==> config.mk <==
export PLATFORM = asap7
export DESIGN_NAME = mod3_serial_ctrl_flat
export DESIGN_NICKNAME = d
export VERILOG_FILES = /design/src/rtl/mod3_serial_ctrl_if.sv /design/src/rtl/mod3_serial_ctrl.sv /design/src/flat_wrapper.sv
export SDC_FILE = /design/constraint.sdc
export NUM_CORES = 1
export LEC_CHECK = 0
export BUFFER_PORTS_ARGS = -buffer_cell BUFx4_ASAP7_75t_R
export CAP_MARGIN = 20
export CORE_ASPECT_RATIO = 0.6
export CORE_MARGIN = 1
export CORE_UTILIZATION = 45
export CORNER = BC
export DETAILED_ROUTE_END_ITERATION = 12
export GPL_TIMING_DRIVEN = 0
export PLACE_DENSITY = 0.67
export SYNTH_ARGS = -nofsm -noshare
export SYNTH_HDL_FRONTEND = slang
export SYNTH_SLANG_ARGS = --single-unit
==> constraint.sdc <==
# times in ps, capacitances in fF
create_clock -name clk -period 230 [get_ports clk]
set_clock_uncertainty 20 [all_clocks]
set_input_delay 46 -clock clk [delete_from_list [all_inputs] [get_ports clk]]
set_output_delay 46 -clock clk [all_outputs]
set_load 1 [all_outputs]
==> src/rtl/mod3_serial_ctrl_if.sv <==
// Request/result bundle for mod3_serial_ctrl: start/din in, busy/done/z/rem out.
interface mod3_serial_ctrl_if #(
  parameter int unsigned WIDTH = 8
);
  logic             start;
  logic [WIDTH-1:0] din;
  logic             busy;
  logic             done;
  logic             z;
  logic [1:0]       rem;

  modport master (output start, din, input busy, done, z, rem);
  modport slave  (input start, din, output busy, done, z, rem);
endinterface

==> src/rtl/mod3_serial_ctrl.sv <==
// Serial modulo-3 evaluator: one reused mod-3 cell walks the operand LSB first.
// Optional MOD3_EARLY_EXIT_EN ends the walk once the remaining bits are all zero.
module mod3_serial_ctrl #(
  parameter int unsigned WIDTH = 8
) (
  input logic               clk,
  input logic               rst,
  mod3_serial_ctrl_if.slave bus
);
  localparam int unsigned CW = $clog2(WIDTH + 1);

  typedef enum logic [1:0] {IDLE, SHIFT, FINAL, DONE} state_t;

  state_t           state;
  logic [WIDTH-1:0] shreg;
  logic [CW-1:0]    cnt;
  logic [1:0]       r;
  logic [1:0]       w;

  logic [2:0]       sum_c;
  logic [1:0]       r_next_c;
  logic             last_c;

  // Iterative cell: add the bit's weight (2^i mod 3), reduce with one subtract.
  always_comb begin
    sum_c    = 3'(r) + (shreg[0] ? 3'(w) : 3'd0);
    r_next_c = (sum_c >= 3'd3) ? 2'(sum_c - 3'd3) : 2'(sum_c);
`ifdef MOD3_EARLY_EXIT_EN
    last_c   = (cnt == CW'(WIDTH - 1)) || (shreg[WIDTH-1:1] == '0);
`else
    last_c   = (cnt == CW'(WIDTH - 1));
`endif
  end

  always_ff @(posedge clk or posedge rst) begin
    if (rst) begin
      state <= IDLE;
      busy_q_reset();
    end else begin
      bus.done <= 1'b0;
      case (state)
        IDLE: begin
          if (bus.start) begin
            shreg    <= bus.din;
            r        <= 2'd0;
            w        <= 2'd1;
            cnt      <= '0;
            bus.busy <= 1'b1;
            state    <= SHIFT;
          end
        end
        SHIFT: begin
          r     <= r_next_c;
          w     <= (w == 2'd1) ? 2'd2 : 2'd1;
          shreg <= shreg >> 1;
          cnt   <= cnt + CW'(1);
          if (last_c) state <= FINAL;
        end
        FINAL: begin
          bus.rem  <= r;
          bus.z    <= (r == 2'd0);
          bus.busy <= 1'b0;
          bus.done <= 1'b1;
          state    <= DONE;
        end
        DONE: begin
          // Back-to-back: a start seen here is accepted like in IDLE.
          if (bus.start) begin
            shreg    <= bus.din;
            r        <= 2'd0;
            w        <= 2'd1;
            cnt      <= '0;
            bus.busy <= 1'b1;
            state    <= SHIFT;
          end else begin
            state <= IDLE;
          end
        end
        default: state <= IDLE;
      endcase
    end
  end

  // Reset values shared by every register of the controller.
  task automatic busy_q_reset();
    bus.busy <= 1'b0;
    bus.done <= 1'b0;
    bus.z    <= 1'b0;
    bus.rem  <= 2'd0;
    shreg    <= '0;
    cnt      <= '0;
    r        <= 2'd0;
    w        <= 2'd1;
  endtask
endmodule

==> src/flat_wrapper.sv <==
// flat-port wrapper written by rule: the top's interface ports become plain ports
module mod3_serial_ctrl_flat 
#(
  parameter int unsigned WIDTH = 8
)
  (clk, rst, bus_start, bus_din, bus_busy, bus_done, bus_z, bus_rem);
  mod3_serial_ctrl_if #(.WIDTH(WIDTH)) bus_i ();
  input logic clk;
  input logic rst;
  input wire logic [$bits(bus_i.start)-1:0] bus_start;
  input wire logic [$bits(bus_i.din)-1:0] bus_din;
  output wire logic [$bits(bus_i.busy)-1:0] bus_busy;
  output wire logic [$bits(bus_i.done)-1:0] bus_done;
  output wire logic [$bits(bus_i.z)-1:0] bus_z;
  output wire logic [$bits(bus_i.rem)-1:0] bus_rem;
  assign bus_i.start = bus_start;
  assign bus_i.din = bus_din;
  assign bus_busy = bus_i.busy;
  assign bus_done = bus_i.done;
  assign bus_z = bus_i.z;
  assign bus_rem = bus_i.rem;
  mod3_serial_ctrl #(.WIDTH(WIDTH)) u_core (.clk(clk), .rst(rst), .bus(bus_i));
endmodule
==> impl_results.md, run 1 <==
* Worst setup startpoint: u_core.state[1]$_DFFE_PP0P_
* Slew Limit Fails at 0
* Chip height at between 6 and 7 um
* Tmin final at ~190 ps
* Vias/cell at 6.09
* Worst slew pin tran at between 100 and 150 ps
* Port-buffer cells at 15
* H-tree depth at 1
* Critical path arrival at about 190 ps
* Vias at between 1k and 1.5k
* Synth top area cells: DFFASRHQNx1 (49%), AOI21x1 (6.6%), OR3x1 (6.4%)
* CTS tree: built
* Startpoint types: flip-flop
* Antenna Cells at 0
* Die span in x at just over 10 um
* Gpl congestion at about 0.52
* Total iterations of the first detailed-routing run at 3
* DR WL/cell at between 1.5 and 2 um
* Postcts setup bufs at 0
* Post-synth top flop: DFFASRHQNx1
* DP HPWL at about 240 um
* TritonCTS buffer count at 3
* Pleak at 10.2 nW
* Asr flop ratio synth at 100%
* Storage element area at 8.72 um^2
* Avg Cell Area, Syn at 0.143 um^2
* Slew headroom at approximately 55%
* CTS Sinks at 23
* Die Footprint at 69.5 um^2
* Worst VDD drop at approximately 6900 uV
* Layout cell share with drive strength beyond 1 at around 28%
* Largest net degree at the start of global routing at 24
* Pwr/cell area at around 39000 nW/um^2
* Critical path fanouts, max at 10
* Critical Path RT at around 230 ps
* GR Overflow Total at 0
* Worst min-delay path class: in2reg
* RSZ-0062 raised after global routing: no
* First-pass GRT wire length at roughly 520 um
* Post-route clock period utilization at a little over 80%
* Post-synthesis sequential element count at 23
* Post-cts hold buffer count at 0
* Sequential area share after synthesis at between 40 and 50%
* Starting density of the core at 48.1%
* Cells after synthesis at 124
* Total power at 0.833 mW
* Worst setup EP type: flip-flop
* CTS Buffer Depth at 2
* Fin Setup TNS at 0 ps
* Hold Vio Cnt, Final at 0
* YS warnings at 1
* Clk Tree Root Cell: BUFx2
* Clk pin slew, worst setup/hold paths at ~29 ps
* Crit-path slowest cell: DFFASRHQNx1
* Status: complete, no violations
* DRT antenna net count at 0
* Critical path cell sequence: INVx3 > BUFx6f > MAJx2 > BUFx6f > AOI21x1 > OAI21x1
* Standard-cell row count at 17
* Reg-to-reg startpoint: u_core.state[1]$_DFFE_PP0P_
* Routed WL at about 310 um
* DR DRC count at 0
* CP dominant cell by count: BUFx6f
* Fmax at roughly 5.3 GHz
* Maximum Capacitance Violations at 0
* Synth top area share at roughly half
* Synth top cells by count: DFFASRHQNx1 (23), INVx1 (22), OR3x1 (13)
* # fillers at ~190
* Yosys top cell by area: DFFASRHQNx1
* Layout area overhead at 21.2%
* Most common cell in the netlist: DFFASRHQNx1
* I/O Pins at 16
* Nets@finish at approximately 180
* Vias in the first global route at approximately 1.2k
* Drt initial violations at 17
* Global Route Usage Sum at 5.79%
* Worst-Skew Late Latency at 36 ps
* Multi-input logic area at between 7 and 8 um^2
* CP max stage delay at 64 ps
* Final setup fails at 0
* CP Class: reg2reg
* Synthesized cell area at 17.8 um^2
* Placeable Area at between 30 and 40 um^2
* Synth unique cells at 26
* CTS resizes at 0
* Min-Delay Startpoint: bus_din[3]
-- cell type report --
cell class | count | share of cell area, %
Buffer | 5 | 2.91
Clock buffer | 4 | 1.35
Inverter | 24 | 5.07
Multi-Input combinational cell | 71 | 33.8
Sequential cell | 23 | 40.5
Tap cell | 34 | 4.60
Tie cell | 23 | 4.67
Timing Repair Buffer | 15 | 7.10
-- critical path: cells and delay by family, from the launching register on --
family,cells,cell delay (ps)
AO/OA/AOI/OAI,2,18
adder cells (fa/ha/maj),1,25
buffers and inverters,3,48
flip-flops,1,64
-- placed cells by master, fill, tap and decap left out, types with 2 or more instances in the layout --
cell type	synthesis	layout
DFFASRHQNx1	23	23
TIEHIx1	1	23
INVx1	22	22
BUFx4	0	15
OR3x1	13	13
AO21x1	11	11
AOI21x1	10	10
OA211x2	8	8
BUFx2	1	5
NAND2x1	4	4
OAI21x1	4	4
OA21x2	4	4
AND2x2	3	3
BUFx6f	3	3
NOR2x1	2	2
MAJx2	2	2
OR2x2	2	2
AND3x1	2	2
-- registers in the layout (all words and copies together) (netlist names) --
register	cells
u_core.bus.busy	1
u_core.bus.done	1
u_core.bus.rem	2
u_core.bus.z	1
u_core.cnt	4
u_core.r	2
u_core.shreg	8
u_core.state	2
u_core.w	2
-- metrics by stage --
| stage | setup slack (ps) | area [um^2] | hold slack (ps) | instances | util, % |
|---|---|---|---|---|---|
| 6_report | 41.0 | 21.5 | 18.8 | 199 | 58.3 |
| 5_1_grt | 35.9 | 21.5 | 17.9 | 199 | 58.3 |
| 4_1_cts | 41.5 | 21.5 | 18.8 | 199 | 58.3 |
| 3_5_place_dp | 43.6 | 21.3 | 19.2 | 195 | 57.6 |
| 3_3_place_gp | 44.6 | 21.3 | 17.9 | 195 | 57.6 |
| 2_1_floorplan | 53.4 | 18.7 | 17.0 | 146 | - |
-- cells by family after synthesis --
logic type                 after synthesis  share of synthesized area, %
AOI/OAI and AO/OA                       39                          23.6
buffers and inverters                   29                          9.68
and+or+nand+nor                         29                          15.0
DFF                                     23                          49.1
adders and majority gates                2                          1.48
xor gates and xnor gates                 1                         0.902
other                                    1                         0.246
-- metal layers --
layer  part of all wire, %  up-vias  routed length [um]  global-route usage, %
M5                     3.2        0                  10                   1.58
M6                       0        0                   0                      0
M4                     7.4       16                  23                   2.32
M3                      48       50                 149                   10.9
M7                       0        -                   0                      0
M2                      41      675                 128                   13.6
M1                       -      471                   -                      -
-- where the power goes --
part | total (mW) | internal [mW] | switching, mW | leakage, nW
clock | 0.0687 | 0.0234 | 0.0453 | 0.174
sequential | 0.298 | 0.238 | 0.0603 | 2.61
combinational | 0.466 | 0.247 | 0.220 | 7.44
-- final timing paths --
| kind | to | slack [ps] | depth (start not counted) |
|---|---|---|---|
| max | u_core.cnt[3]$_DFFE_PP0P_ | 41 | 6 |
| min in group asynchronous | u_core.bus.busy$_DFFE_PP0P_ | 28 | 2 |
| max in group asynchronous | u_core.w[0]$_DFFE_PP1P_ | 110 | 2 |
| max reg2reg | u_core.cnt[3]$_DFFE_PP0P_ | 41 | 6 |
| min | u_core.shreg[3]$_DFFE_PP0P_ | 19 | 4 |
| min reg2reg | u_core.cnt[3]$_DFFE_PP0P_ | 19 | 1 |
Power figures use the tool's default switching activity.
==> run 2: changes to the inputs <==
==> constraint.sdc (replaced) <==
# times in ps, capacitances in fF
create_clock -name clk -period 180 [get_ports clk]
set_clock_uncertainty 20 [all_clocks]
set_input_delay 36 -clock clk [delete_from_list [all_inputs] [get_ports clk]]
set_output_delay 36 -clock clk [all_outputs]
set_load 1 [all_outputs]
==> run 2 against run 1 <==
Net effect:
- setup slack got worse by 36 ps
- final cell count up 2.0%
- worst hold slack worse by 10 ps
- power up 31%
- sequential share of layout area down 0.88 points
- final area grew 2.2%
- global-route usage about the same
- sequential power up 27%
- clock-buffer cell count unchanged
- non-clock buffer count grew 4
==> impl_results.md, run 2 (synthesized netlist as in run 1, its figures left out) <==
* Post-route clock period utilization at 97.1% (was 82.2%)
* CTS Buffer Depth at 2 (unchanged)
* # fillers at 195 (was 194)
* Worst R2R Path Depth at 4 (was 6)
* Maximum Capacitance Violations at 0 (unchanged)
* Top Registers: u_core.shreg x8, u_core.cnt x4 (unchanged)
* I/O Pins at 16 (unchanged)
* Slew Limit Fails at 0 (unchanged)
* Final setup fails at 0 (unchanged)
* Nets@finish at 181 (was 177)
* RSZ-0062 raised after global routing: no (unchanged)
* Worst min-delay path class: in2reg (unchanged)
* TritonCTS buffer count at 3 (unchanged)
* Busiest grt layer: M2 (unchanged)
* Largest reg by FF count: u_core.shreg (unchanged)
* DR WL/cell at 1.56 um (about the same)
* Layout cell share with drive strength beyond 1 at 30.2% (was 28.5%)
* Worst setup EP type: flip-flop (unchanged)
* Critical path fanouts, max at 6 (was 10)
* DRT antenna net count at 0 (unchanged)
* Vias in the first global route at 1168 (was 1164)
* Total power at 1.09 mW (was 0.833 mW)
* Vias/cell at 6.13 (was 6.09)
* Worst VDD drop at 9080 uV (was 6940 uV)
* Total iterations of the first detailed-routing run at 3 (unchanged)
* Gpl congestion at 0.523 (unchanged)
* Fin Setup TNS at 0 ps (unchanged)
* Pleak at 11.0 nW (was 10.2 nW)
* Startpoint types: flip-flop (unchanged)
* Tmin final at 175 ps (was 189 ps)
* Largest net degree at the start of global routing at 24 (unchanged)
* Placeable Area at 36.9 um^2 (unchanged)
* Die span in x at 10.1 um (unchanged)
* CTS Sinks at 23 (unchanged)
* Fmax at 5.72 GHz (was 5.29 GHz)
* Antenna Cells at 0 (unchanged)
* Vias at 1245 (was 1212)
* Worst hold path depth at 4 (unchanged)
* CP Class: reg2reg (unchanged)
* Die Footprint at 69.5 um^2 (unchanged)
* Drt initial violations at 23 (was 17)
* Pwr/cell area at 49600 nW/um^2 (was 38600 nW/um^2)
* Critical Path RT at 185 ps (was 235 ps)
* Clk Tree Root Cell: BUFx2 (unchanged)
* Slew headroom at 55.0% (was 54.9%)
* Critical path arrival at 179 ps (was 194 ps)
* Port-buffer cells at 15 (unchanged)
* Most frequent cells in the layout: DFFASRHQNx1 (23), TIEHIx1 (23), INVx1 (22), BUFx4 (15), OR3x1 (13) (unchanged)
* CTS tree: built (unchanged)
* M2 wire length at 130 um (was 128 um)
* Chip height at 6.87 um (unchanged)
* First-pass GRT wire length at 522 um (was 520 um)
* Clk pin slew, worst setup/hold paths at 29 ps (about the same)
* Standard-cell row count at 17 (unchanged)
* Global Route Usage Sum at 5.81% (was 5.79%)
* Largest register FFs at 8 (unchanged)
* M4 Use GR at 2.32% (unchanged)
* DR DRC count at 0 (unchanged)
* GR Overflow Total at 0 (unchanged)
* DP HPWL at 239 um (unchanged)
* Worst-Skew Late Latency at 36 ps (about the same)
* Status: complete, no violations (unchanged)
* M3 GRT Util at 11.0% (was 10.9%)
* Routed WL at 316 um (was 311 um)
* Hold Vio Cnt, Final at 0 (unchanged)
* M2 Usage GRT at 13.7% (was 13.6%)
* Starting density of the core at 48.1% (unchanged)
* H-tree depth at 1 (unchanged)
* M4 wire len at 27 um (was 23 um)
* Layout area overhead at 24.0% (was 21.2%)
* M3 WL post-DR at 146 um (was 149 um)
* Worst slew pin tran at 144 ps (about the same)
-- run 2: cell types whose count changed in the layout (fill, tap and decap cells not counted) --
| cell | change |
|---|---|
| BUFx3 | +2 |
| BUFx6f | +2 |
| AND2x2 | -1 |
| AND2x4 | +1 |
| BUFx2 | +1 |
| BUFx4f | -1 |
-- run 2: where the power goes --
group	switching (mW)	internal [mW]
Clock	0.0572	0.0299
Sequential	0.0740	0.304
Combinational	0.290	0.338
Total	0.421	0.672
-- run 2: repair_timing --
item / CTS / global route
pin swaps: 0 / 1
setup buffers: 1 / 2
cloned: 0 / 1
endpoints found under the setup margin: 8 / 7
resized for setup: 0 / 2
hold buffers: 0 / 0
-- run 2: worst paths after layout --
check                      slack [ps]                          end                         from
min                                 9  u_core.shreg[3]$_DFFE_PP0P_                   bus_din[3]
max reg2reg                         5  u_core.state[0]$_DFFE_PP0P_  u_core.state[0]$_DFFE_PP0P_
min reg2reg                        19    u_core.cnt[3]$_DFFE_PP0P_    u_core.cnt[3]$_DFFE_PP0P_
max                                 5  u_core.state[0]$_DFFE_PP0P_  u_core.state[0]$_DFFE_PP0P_
max in group asynchronous          70      u_core.w[0]$_DFFE_PP1P_                          rst
min in group asynchronous          18  u_core.shreg[3]$_DFFE_PP0P_                          rst
-- run 2: area by class of cell --
class	instances	area [um^2]	share of cell area (%)
clock buffer	4	0.292	1.32
multi-input combinational	71	7.35	33.4
tie	23	1.01	4.57
timing repair buffer	19	1.92	8.74
sequential	23	8.72	39.6
buffer	5	0.656	2.98
inverter	24	1.09	4.96
tap	34	0.991	4.50
-- run 2: per-stage QoR --
step / std cells / instance area [um^2] / util (%) / hold WS, ps / worst slack [ps]
2_1_floorplan: 146 / 18.7 / - / 17.0 / 3.40
4_1_cts: 200 / 21.7 / 58.7 / 8.84 / 0.677
6_report: 203 / 22.0 / 59.7 / 8.73 / 5.19
5_1_grt: 203 / 22.0 / 59.7 / 7.90 / 0.967
3_3_place_gp: 195 / 21.3 / 57.6 / 17.9 / -5.39
3_5_place_dp: 195 / 21.3 / 57.6 / 19.2 / -6.38
-- run 2: per-layer routing --
| metal | up-vias | part of all wire [%] |
|---|---|---|
| M3 | 62 | 46 |
| M5 | 0 | 3.8 |
| M7 | - | 0 |
| M6 | 0 | 0 |
| M4 | 19 | 8.5 |
| M2 | 685 | 41 |
| M1 | 479 | - |
-- run 2: worst max-delay path: stages, from the launching register on --
cell	delay (ps)
DFFASRHQNx1	49
INVx1	19
NAND2x1	33
OR3x1	26
AND2x2	16
==> run 3: changes to the inputs <==
--- a/config.mk
+++ b/config.mk
@@ -9,11 +9,11 @@
 export CAP_MARGIN = 20
 export CORE_ASPECT_RATIO = 0.6
 export CORE_MARGIN = 1
-export CORE_UTILIZATION = 45
+export CORE_UTILIZATION = 50
 export CORNER = BC
 export DETAILED_ROUTE_END_ITERATION = 12
 export GPL_TIMING_DRIVEN = 0
-export PLACE_DENSITY = 0.67
+export PLACE_DENSITY = 0.73
 export SYNTH_ARGS = -nofsm -noshare
 export SYNTH_HDL_FRONTEND = slang
 export SYNTH_SLANG_ARGS = --single-unit
==> run 3 against run 2 <==
Net effect:
- power decreased by 0.80%
- critical endpoint is now u_core.cnt[3]$_DFFE_PP0P_
- sequential power about the same
- largest cell class unchanged
- core utilization up 6.1 points
- critical path depth increased by 3
- sequential share of layout area increased by 0.48 points
- clock-buffer cell count unchanged
==> impl_results.md, run 3 (synthesized netlist as in run 1, its figures left out) <==
* Status: complete, no violations (unchanged)
* GR Overflow Total at 0 (unchanged)
* Hold Vio Cnt, Final at 0 (unchanged)
* DR WL/cell at 1.65 um (was 1.56 um)
* Final setup fails at 0 (unchanged)
* Final WS setup at 5.26 ps (was 5.19 ps)
* Slew headroom at 54.7% (was 55.0%)
* Setup slack at placement at -5.44 ps (was -6.38 ps)
* RSZ-0062 raised after global routing: yes (was no)
* Worst min-delay path class: in2reg (unchanged)
* Fmax at 5.72 GHz (about the same)
* Critical Path RT at 185 ps (about the same)
* Total power at 1.08 mW (was 1.09 mW)
* CP Class: reg2reg (unchanged)
* Critical path fanouts, max at 10 (was 6)
* Worst setup EP type: flip-flop (unchanged)
* DR DRC count at 0 (unchanged)
* Tmin final at 175 ps (about the same)
* Fin Setup TNS at 0 ps (unchanged)
* TritonCTS buffer count at 3 (unchanged)
* Largest register FFs at 8 (unchanged)
* DRT antenna net count at 0 (unchanged)
* CTS Buffer Depth at 2 (unchanged)
* DP HPWL at 245 um (was 239 um)
* Port-buffer cells at 15 (unchanged)
* H-tree depth at 1 (unchanged)
* Starting density of the core at 53.7% (was 48.1%)
* Chip height at 6.62 um (was 6.87 um)
* Vias/cell at 6.37 (was 6.13)
* Top Registers: u_core.shreg x8, u_core.cnt x4 (unchanged)
* Drt initial violations at 23 (unchanged)
* Total iterations of the first detailed-routing run at 4 (was 3)
* Gpl congestion at 0.555 (was 0.523)
* Vias in the first global route at 1281 (was 1168)
* Pwr/cell area at 49800 nW/um^2 (was 49600 nW/um^2)
* Clk pin slew, worst setup/hold paths at 29 ps (about the same)
* Startpoint types: flip-flop (unchanged)
* Post-layout util at 65.7% (was 59.7%)
* First-pass GRT wire length at 558 um (was 522 um)
* Largest net degree at the start of global routing at 24 (unchanged)
* Layout Cells excl Fill at 200 (was 203)
* Routed WL at 330 um (was 316 um)
* Critical path arrival at 180 ps (was 179 ps)
* Placeable Area at 33.1 um^2 (was 36.9 um^2)
* Layout area overhead at 22.5% (was 24.0%)
* Layout cell share with drive strength beyond 1 at 30.4% (was 30.2%)
* Standard-cell row count at 16 (was 17)
* Maximum Capacitance Violations at 0 (unchanged)
* Vias at 1274 (was 1245)
* Most frequent cells in the layout: DFFASRHQNx1 (23), TIEHIx1 (23), INVx1 (21), BUFx4 (15), OR3x1 (13) (was DFFASRHQNx1 (23), TIEHIx1 (23), INVx1 (22), BUFx4 (15), OR3x1 (13))
* I/O Pins at 16 (unchanged)
* Post-route clock period utilization at 97.1% (about the same)
* Global Route Usage Sum at 6.78% (was 5.81%)
* Worst-Skew Late Latency at 36 ps (about the same)
* Die span in x at 9.70 um (was 10.1 um)
* Pleak at 10.6 nW (was 11.0 nW)
* Die Footprint at 64.2 um^2 (was 69.5 um^2)
* Worst slew pin tran at 145 ps (was 144 ps)
* CTS Sinks at 23 (unchanged)
* Clk Tree Root Cell: BUFx2 (unchanged)
* Largest reg by FF count: u_core.shreg (unchanged)
* CTS tree: built (unchanged)
* Worst VDD drop at 9710 uV (was 9080 uV)
* Nets@finish at 180 (was 181)
* Antenna Cells at 0 (unchanged)
* Slew Limit Fails at 0 (unchanged)
* Inst Count DP at 193 (was 195)
[run 3: cell types whose count changed in the layout (fill, tap and decap cells not counted)]
cell    before  now
INVx1       22   21
AND2x4       1    0
INVx2        1    2
BUFx6f       5    3
BUFx4f       0    1
AND2x2       2    3
BUFx2        6    5
BUFx3        2    3
[run 3: path summary, 6_finish.rpt]
path / end / cells after the start / slack, ps / start
min reg2reg: u_core.cnt[3]$_DFFE_PP0P_ / 1 / 19 / u_core.cnt[3]$_DFFE_PP0P_
max reg2reg: u_core.cnt[3]$_DFFE_PP0P_ / 7 / 5 / u_core.state[1]$_DFFE_PP0P_
min: u_core.shreg[2]$_DFFE_PP0P_ / 4 / 9 / bus_din[2]
min in group asynchronous: u_core.bus.busy$_DFFE_PP0P_ / 2 / 17 / rst
max in group asynchronous: u_core.w[0]$_DFFE_PP1P_ / 2 / 69 / rst
max: u_core.cnt[3]$_DFFE_PP0P_ / 7 / 5 / u_core.state[1]$_DFFE_PP0P_
[run 3: final cells by class]
cell class / count / area, um^2
Tap cell: 32 / 0.933
Multi-Input combinational cell: 71 / 7.29
Sequential cell: 23 / 8.72
Fill cell: 185 / 11.4
Clock buffer: 4 / 0.292
Inverter: 24 / 1.11
Tie cell: 23 / 1.01
Buffer: 5 / 0.627
Timing Repair Buffer: 18 / 1.79
[run 3: timing repair]
item                       in CTS  in global routing
setup endpoints to repair       9                  9
hold buffers                    0                  0
setup buffers                   2                  0
pin swaps                       0                  1
resized for setup               0                  2
gates cloned                    0                  1
[run 3: metal layers]
metal / vias to the layer above / routed length, um / GRT usage (%) / part of all wire, %
M3: 65 / 164 / 14.4 / 50
M2: 716 / 127 / 14.5 / 38
M4: 16 / 25 / 2.16 / 7.6
M1: 477 / - / - / -
M5: 0 / 12 / 1.89 / 3.6
M7: - / 0 / 0 / 0
M6: 0 / 0 / 0 / 0
[run 3: metrics by stage]
stage / hold slack (ps) / instance area, um^2
after floorplan: 17.0 / 18.7
after global placement: 18.1 / 21.2
after detailed placement: 18.5 / 21.2
after CTS: 9.16 / 21.7
after global routing: 8.24 / 21.8
final: 9.09 / 21.8
[run 3: critical path: stages (launching register included)]
cell         delay (ps)
DFFASRHQNx1          47
BUFx3                17
INVx3                 6
BUFx6f               15
MAJx2                24
BUFx6f               17
AOI21x1               8
OAI21x1               9
[run 3: report_power, final]
group	internal (mW)	switching [mW]
clock	0.0299	0.0584
combinational	0.325	0.294
sequential	0.304	0.0729
